[src/rtl/apb_arb2.sv]
// Two-master APB arbiter sharing one APB slave.
// Round-robin grant, one IDLE cycle between transfers.
module apb_arb2 #(
   parameter int AW = 5,
   parameter int DW = 32
) (
   input  logic          pclk,
   input  logic          presetn,
   input  logic [AW-1:0] m0_paddr,
   input  logic [DW-1:0] m0_pwdata,
   input  logic          m0_psel,
   input  logic          m0_penable,
   input  logic          m0_pwrite,
   output logic [DW-1:0] m0_prdata,
   output logic          m0_pready,
   output logic          m0_pslverr,
   input  logic [AW-1:0] m1_paddr,
   input  logic [DW-1:0] m1_pwdata,
   input  logic          m1_psel,
   input  logic          m1_penable,
   input  logic          m1_pwrite,
   output logic [DW-1:0] m1_prdata,
   output logic          m1_pready,
   output logic          m1_pslverr,
   output logic [AW-1:0] s_paddr,
   output logic [DW-1:0] s_pwdata,
   output logic          s_psel,
   output logic          s_penable,
   output logic          s_pwrite,
   input  logic [DW-1:0] s_prdata,
   input  logic          s_pready,
   input  logic          s_pslverr,
   output logic [1:0]    gnt
);

   typedef enum logic [1:0] {
      IDLE   = 2'b00,
      SETUP  = 2'b01,
      ACCESS = 2'b10
   } state_t;

   state_t     state;
   logic       ptr;
   logic [1:0] req;
   logic [1:0] pick;
   logic       acc;
   logic       unused_pen;

   assign req = {m1_psel, m0_psel};
   assign acc = (state == ACCESS);

   // penable plays no part in arbitration
   assign unused_pen = m0_penable ^ m1_penable;

   // ptr=1 means m1 wins a tie (m0 was served last)
   always_comb begin
      pick = 2'b00;
      case (req)
         2'b01:   pick = 2'b01;
         2'b10:   pick = 2'b10;
         2'b11:   pick = ptr ? 2'b10 : 2'b01;
         default: pick = 2'b00;
      endcase
   end

   always_ff @(posedge pclk or negedge presetn) begin
      if (!presetn) begin
         state <= IDLE;
         gnt   <= 2'b00;
         ptr   <= 1'b0;
      end else begin
         case (state)
            IDLE: begin
               if (pick != 2'b00) begin
                  gnt   <= pick;
                  state <= SETUP;
               end
            end
            SETUP: state <= ACCESS;
            ACCESS: begin
               if (s_pready) begin
                  state <= IDLE;
                  gnt   <= 2'b00;
                  ptr   <= gnt[0];
               end
            end
            default: begin
               state <= IDLE;
               gnt   <= 2'b00;
            end
         endcase
      end
   end

   assign s_psel    = (state == SETUP) | acc;
   assign s_penable = acc;

   // gnt is zero in IDLE, so the bus idles at zero
   always_comb begin
      s_paddr  = '0;
      s_pwdata = '0;
      s_pwrite = 1'b0;
      unique case (1'b1)
         gnt[0]: begin
            s_paddr  = m0_paddr;
            s_pwdata = m0_pwdata;
            s_pwrite = m0_pwrite;
         end
         gnt[1]: begin
            s_paddr  = m1_paddr;
            s_pwdata = m1_pwdata;
            s_pwrite = m1_pwrite;
         end
         default: begin
            s_paddr  = '0;
            s_pwdata = '0;
            s_pwrite = 1'b0;
         end
      endcase
   end

   assign m0_pready  = acc & gnt[0] & s_pready;
   assign m1_pready  = acc & gnt[1] & s_pready;
   assign m0_prdata  = (acc & gnt[0]) ? s_prdata : '0;
   assign m1_prdata  = (acc & gnt[1]) ? s_prdata : '0;
   assign m0_pslverr = acc & gnt[0] & s_pslverr;
   assign m1_pslverr = acc & gnt[1] & s_pslverr;

endmodule

[config.mk]
export PLATFORM = asap7
export DESIGN_NAME = apb_arb2
export DESIGN_NICKNAME = d
export VERILOG_FILES = /design/src/rtl/apb_arb2.sv
export SDC_FILE = /design/constraint.sdc
export NUM_CORES = 1
export LEC_CHECK = 0
export BUFFER_PORTS_ARGS = -buffer_cell BUFx2_ASAP7_75t_R
export CAP_MARGIN = 20
export CORE_MARGIN = 1
export CORE_UTILIZATION = 28
export CORNER = TC
export DETAILED_ROUTE_END_ITERATION = 12
export GPL_ROUTABILITY_DRIVEN = 0
export PLACE_DENSITY = 0.8
export RECOVER_POWER = 50
export SYNTH_ARGS = -nofsm -noshare
export SYNTH_HDL_FRONTEND = slang
export SYNTH_SLANG_ARGS = --single-unit
[constraint.sdc]
# times in ps, capacitances in fF
create_clock -name pclk -period 180 [get_ports pclk]
set_clock_uncertainty 10 [all_clocks]
set_input_delay 9 -clock pclk [delete_from_list [all_inputs] [get_ports pclk]]
set_output_delay 9 -clock pclk [all_outputs]
set_load 2 [all_outputs]
==> flow_summary.toml, run 1 <==
[run_status]
status = "finished with violations"
violations = "setup timing"

[global_routing]
grt_max_degree = 23
grt_first_pass_wirelength_um = 1420
track_usage_pct = 11.4
grt_remaining_overflow = 0
grt_pass1_vias = 2748

[worst_setup_path]
r2r_slack_ps = -32
worst-path-buf-inv = 4
crit_fanout = 15
required_ps = 161
worstRegToRegCells = 5
worstSetupPathType = "flip-flop to output pin"
cp_top_family = "buffers and inverters"
setup.worst_path.start = "state[1]"
endpoint = "m1_prdata[23]"
endpoint_kind = "output pin"
r2r-start = "state[0]"
worst_r2r_endpoint = "gnt[0]"
crit_cells = 6
cp.arrival_ps = 224
cp_cell_sequence = "INVx3 > NAND2x2 > INVx4 > BUFx6f > AND3x4 > BUFx2"
cpPeakStageDelay_ps = 67
slowest_stage = "DFFASRHQNx1"
critPathLaunchType = "flip-flop"

[synthesis]
ys_ff_latch = 5
synthesis.area_um2 = 17.5
ys_types = 23
syn_area_per_cell_um2 = 0.112
yosys_warnings = 1
synth_cells = 156
yosysSeqAreaShare_pct = 10.9

[routing]
vias = 2994
drc_errors = 0
ant_nets = 0
wl_per_cell_um = 2.22
via_per_inst = 6.45
drtIter0Drc = 46
first_pass_iters = 3
drt_wl_total_um = 1030

[clock_network]
cts.reportedPaths.clkPinSlew_ps = 12
clockBufferDepth = 2
worst_skew_pair.late_latency_ps = 36
cts_buffers = 3
htreeDepth = 1
root_buffer = "BUFx2"
cts_tree = "done"
clock-sinks = 5

[power]
p_comb_share_pct = 91.7
internal_power_mw = 0.755
power_density_nw_per_um2 = 30300
pwr-share-seq_pct = 5.5
p_clk_share_pct = 2.8
peakVddDrop_mv = 6.14
swShare_pct = 41.5
netSwitchingPower_mw = 0.535
total_leakage_power_nw = 48.0

[layout]
drive_gt1_share_pct = 79.4
register_area_um2 = 1.90
areaGrowthSynthToFinish_pct = 144
nets = 525
layout_commonest_cell = "BUFx2"
diodes = 0
post-route-util_pct = 72.0
final_cell_mix = "181 x BUFx2, 65 x AND3x1, 58 x BUFx6f, 38 x AO22x2, 29 x BUFx3"
fill_cells = 304
multi_input_area_um2 = 13.7

[job]
drv_cap = 0

[sta]
slew-limit-headroom_pct = 85.9
finalSetupViolations = 114
drv_slew = 0
rsz0062_at_grt = "yes"
worst_slew_pin_slew_ps = 45.2
timing.final.crit_share_pct = 135
finalSetupTns_ps = -6008
setup_ws_ps = -63.2
fmax_mhz = 4110
holdWs_ps = 1.54
fin_crit_ps = 243
final-hold-violation-count = 0

[worst_hold_path]
hold_path_class = "input pin to flip-flop"

[floorplanning]
ios = 226
initial_utilization_pct = 29.5
core-area_um2 = 59.2
die_w_um = 9.90
die_y_um = 9.90
core.rowCount = 28
dieArea_um2 = 98.0

[placement]
post-dp-hpwl_um = 757
port_buffers = 223
[worst min path at each step]
stage | start | endpoint | slack (ps) | cells after the start
floorplan | presetn | gnt[0] | -22 | 0
global placement | presetn | gnt[1] | -5 | 1
detailed placement | presetn | state[0] | -4 | 1
CTS | s_pready | state[1] | 0.5 | 3
global route | s_pready | state[1] | 0.1 | 3
finish | s_pready | state[1] | 2 | 3
[cell usage after synthesis (all sizes together)]
cell type	n	area share, %
AND2	1	0.83
NOR2	2	1.0
AND3	69	35
BUF	23	11
OAI21	1	0.67
OA211	1	0.67
OA21	2	1.2
TIEHI	1	0.25
AOI21	2	1.3
INV	5	1.8
DFFASRHQN	5	11
AO21	1	0.50
AO22	38	32
OR2	1	0.50
AO221	1	0.92
NAND2	3	1.8
[layer usage]
metal  share of wire [%]  track usage (%)  wire, µm
M3                    45             22.1       462
M5                    13             7.97       130
M2                    27             20.1       280
M4                    15             5.83       156
M7                     0                0         0
M6                     0                0         0
[area by class of cell]
cell class              instances  area share [%]
well taps                      56            3.83
flip-flops and latches          5            4.45
clock buffers                   4           0.684
inverters                       5           0.889
repair inverters                1           0.205
repair buffers                266            57.3
tie cells                       5           0.513
multi-input cells             122            32.1
[worst min-delay path: stages]
cell and delay (ps):
BUFx2 13, BUFx2 22, OAI21x1 15
[per-stage QoR]
step	cell area [µm²]	setup WS, ps	cells	total power, mW
2_1_floorplan	18.2	-8.05	160	0.634
3_3_place_gp	36.2	-19.6	434	0.923
3_5_place_dp	36.2	-22.7	434	0.930
4_1_cts	40.0	-60.6	456	1.14
5_1_grt	42.6	-71.9	464	1.33
6_report	42.6	-63.2	464	1.29
[kinds of logic (layout without fill, tap and decap cells)]
logic type | Yosys count | in the layout | synth area share, %
AOI/OAI and AO/OA | 46 | 46 | 37.0
buffers and inverters | 28 | 276 | 13.2
DFF | 5 | 5 | 10.9
other | 1 | 5 | 0.250
and+or+nand+nor | 76 | 76 | 38.7
[registers in the layout, indices dropped and copies added (netlist names)]
register and count:
ptr 1, gnt 2, state 2
[power groups by stage]
stage / sequential [mW] / clock (mW) / combinational (mW)
finish: 0.0712 / 0.0359 / 1.18
global route: 0.0720 / 0.0384 / 1.22
CTS: 0.0715 / 0.0357 / 1.03
detailed placement: 0.0712 / 0 / 0.859
global placement: 0.0703 / 0 / 0.853
floorplan: 0.0717 / 0 / 0.562
[what timing repair did]
action,in CTS,in global routing
gates resized for setup,74,58
endpoints found under the setup margin,113,115
hold buffers,6,0
pin swaps,4,6
endpoints found under the hold margin,8,0
gates cloned,7,4
setup buffers,6,6
Note: power is estimated with default switching activity, not from simulation.
==> inputs of run 2 (changes only) <==
--- a/config.mk
+++ b/config.mk
@@ -10,6 +10,7 @@
 export CORE_MARGIN = 1
 export CORE_UTILIZATION = 28
 export CORNER = TC
+export CTS_BUF_LIST = BUFx4_ASAP7_75t_R BUFx8_ASAP7_75t_R
 export DETAILED_ROUTE_END_ITERATION = 12
 export GPL_ROUTABILITY_DRIVEN = 0
 export PLACE_DENSITY = 0.8
==> run 2 against run 1 <==
  * Register-to-register slack about the same
  * Total power up 1.3%
  * Highest routed layer unchanged
  * Core utilization up 0.57 points
  * Final cell count up 0.65%
  * Die area unchanged
  * Design area up 0.79%
  * Critical path depth unchanged
  * Routed wire length down 0.19%
  * Critical path type unchanged
  * Clock-buffer cell count unchanged
  * Clock power up 48%
  * Global-route usage up 0.12 points
  * The flow still finishes with violations (setup timing)
==> flow_summary.toml, run 2 (synthesis gave the netlist of run 1 again) <==
[placement]
dpl_cell_area_um2 = 36.2
post-dp-hpwl_um = 757
post-place-cells = 434
port_buffers = 223

[clock_network]
cts_tree = "done"
htreeDepth = 1
clockBufferDepth = 2
worst_skew_pair.late_latency_ps = 45
root_buffer = "BUFx4"
clock-sinks = 5
cts.reportedPaths.clkPinSlew_ps = 11
cts_buffers = 3

[routing]
drtIter0Drc = 51
drc_errors = 0
drt_wl_total_um = 1030
first_pass_iters = 4
vias = 2979
wl_per_cell_um = 2.20
via_per_inst = 6.38
ant_nets = 0

[floorplanning]
die_y_um = 9.90
core.rowCount = 28
core-area_um2 = 59.2
initial_utilization_pct = 29.5
dieArea_um2 = 98.0
die_w_um = 9.90
ios = 226

[worst_setup_path]
endpoint_kind = "output pin"
crit_fanout = 15
r2r-start = "state[0]"
required_ps = 161
cp.arrival_ps = 234
slowest_stage = "DFFASRHQNx1"
cpPeakStageDelay_ps = 67
cp_cell_sequence = "INVx3 > NAND2x2 > INVx4 > BUFx6f > AND3x4 > BUFx2"
cp_top_family = "buffers and inverters"
worstRegToRegCells = 5
worst_r2r_endpoint = "gnt[0]"
worst-path-buf-inv = 4
r2r_slack_ps = -31
worstSetupPathType = "flip-flop to output pin"
critPathLaunchType = "flip-flop"

[worst_hold_path]
min_from = "m0_psel"
hold_path_class = "input pin to flip-flop"
worstHoldEndpoint = "state[0]"
min_path_cells = 3

[sta]
setup_ws_ps = -72.7
drv_slew = 0
fin_crit_ps = 253
rsz0062_at_grt = "yes"
timing.final.crit_share_pct = 140
slew-limit-headroom_pct = 86.0
worst_slew_pin_slew_ps = 44.7
final-hold-violation-count = 0
fmax_mhz = 3960
finalSetupViolations = 114

[layout]
layout_commonest_cell = "BUFx2"
nets = 528
fill_cells = 296
final_cell_mix = "180 x BUFx2, 65 x AND3x1, 58 x BUFx6f, 38 x AO22x2, 29 x BUFx3"
postLayoutCellArea_um2 = 43.0
drive_gt1_share_pct = 79.6
areaGrowthSynthToFinish_pct = 146
largestRegisters = "gnt (2), state (2), ptr (1)"
diodes = 0
final_cells = 467
post-route-util_pct = 72.6

[global_routing]
grt_max_degree = 23
track_usage_pct = 11.5
grt_pass1_vias = 2776
grt_util_m2_pct = 20.4
grt-busiest-layer = "M3"
grt_first_pass_wirelength_um = 1430
grt_use_m3_pct = 22.1
gr-usage-m4_pct = 5.70
grt_remaining_overflow = 0

[power]
total_leakage_power_nw = 48.4
power_density_nw_per_um2 = 30400
peakVddDrop_mv = 6.21

[run_status]
status = "finished with violations"
violations = "setup timing"

[job]
drv_cap = 0
==> run 2: changes by cell type in the layout (fill, tap and decap cells not counted), sizes merged <==
cell and change:
BUF +3
==> run 2: cell type report <==
class / count / area [µm²] / area share [%]
timing repair buffer: 269 / 24.6 / 57.4
inverter: 5 / 0.379 / 0.883
timing repair inverter: 1 / 0.0875 / 0.204
tap: 56 / 1.63 / 3.80
clock buffer: 4 / 0.408 / 0.950
multi-input combinational: 122 / 13.7 / 31.9
sequential: 5 / 1.90 / 4.41
tie: 5 / 0.219 / 0.509
==> run 2: per-stage QoR <==
step	hold slack, ps	total power [mW]	worst slack, ps	TNS, ps
finish	1.95	1.31	-72.7	-6967
global route	1.60	1.35	-79.4	-7703
CTS	1.49	1.16	-69.4	-6886
detailed placement	-4.31	0.930	-22.7	-1455
global placement	-4.75	0.923	-19.6	-1318
floorplan	-22.2	0.634	-8.05	-481
==> run 2: worst register-to-register path, stage by stage (launching register included) <==
cell and delay [ps]:
DFFASRHQNx1 69, BUFx3 28, OR2x2 24, BUFx3 19
OAI21x1 10, AO221x2 34
==> run 2: layer usage <==
| layer | wire length, µm | up-vias | share of wire [%] |
|---|---|---|---|
| M1 | - | 1099 | - |
| M2 | 282 | 1380 | 27 |
| M3 | 443 | 339 | 43 |
| M4 | 153 | 161 | 15 |
| M5 | 146 | 0 | 14 |
| M6 | 0 | 0 | 0 |
| M7 | 0 | - | 0 |
==> run 2: power breakdown <==
part	internal [mW]	leakage, nW	total (mW)	switching (mW)
clock network	0.0393	0.477	0.0531	0.0138
registers	0.0547	0.848	0.0711	0.0163
logic	0.679	47.1	1.18	0.504
==> run 2: repair_timing <==
action	4_1_cts	5_1_grt
pin swaps	4	6
endpoints found under the hold margin	10	0
endpoints found under the setup margin	113	115
hold buffers	9	0
cloned	7	4
setup buffers	6	6
resized for setup	74	59
==> run 2: how the worst max path moves through the flow <==
stage | startpoint | to | slack, ps | cells past startpoint
global route | state[0] | m1_prdata[23] | -79 | 5
CTS | state[1] | m0_prdata[30] | -69 | 6
global placement | state[1] | m0_pslverr | -20 | 6
detailed placement | state[0] | gnt[0] | -23 | 4
finish | state[1] | m1_prdata[23] | -73 | 6
floorplan | state[1] | m0_prdata[10] | -8 | 5
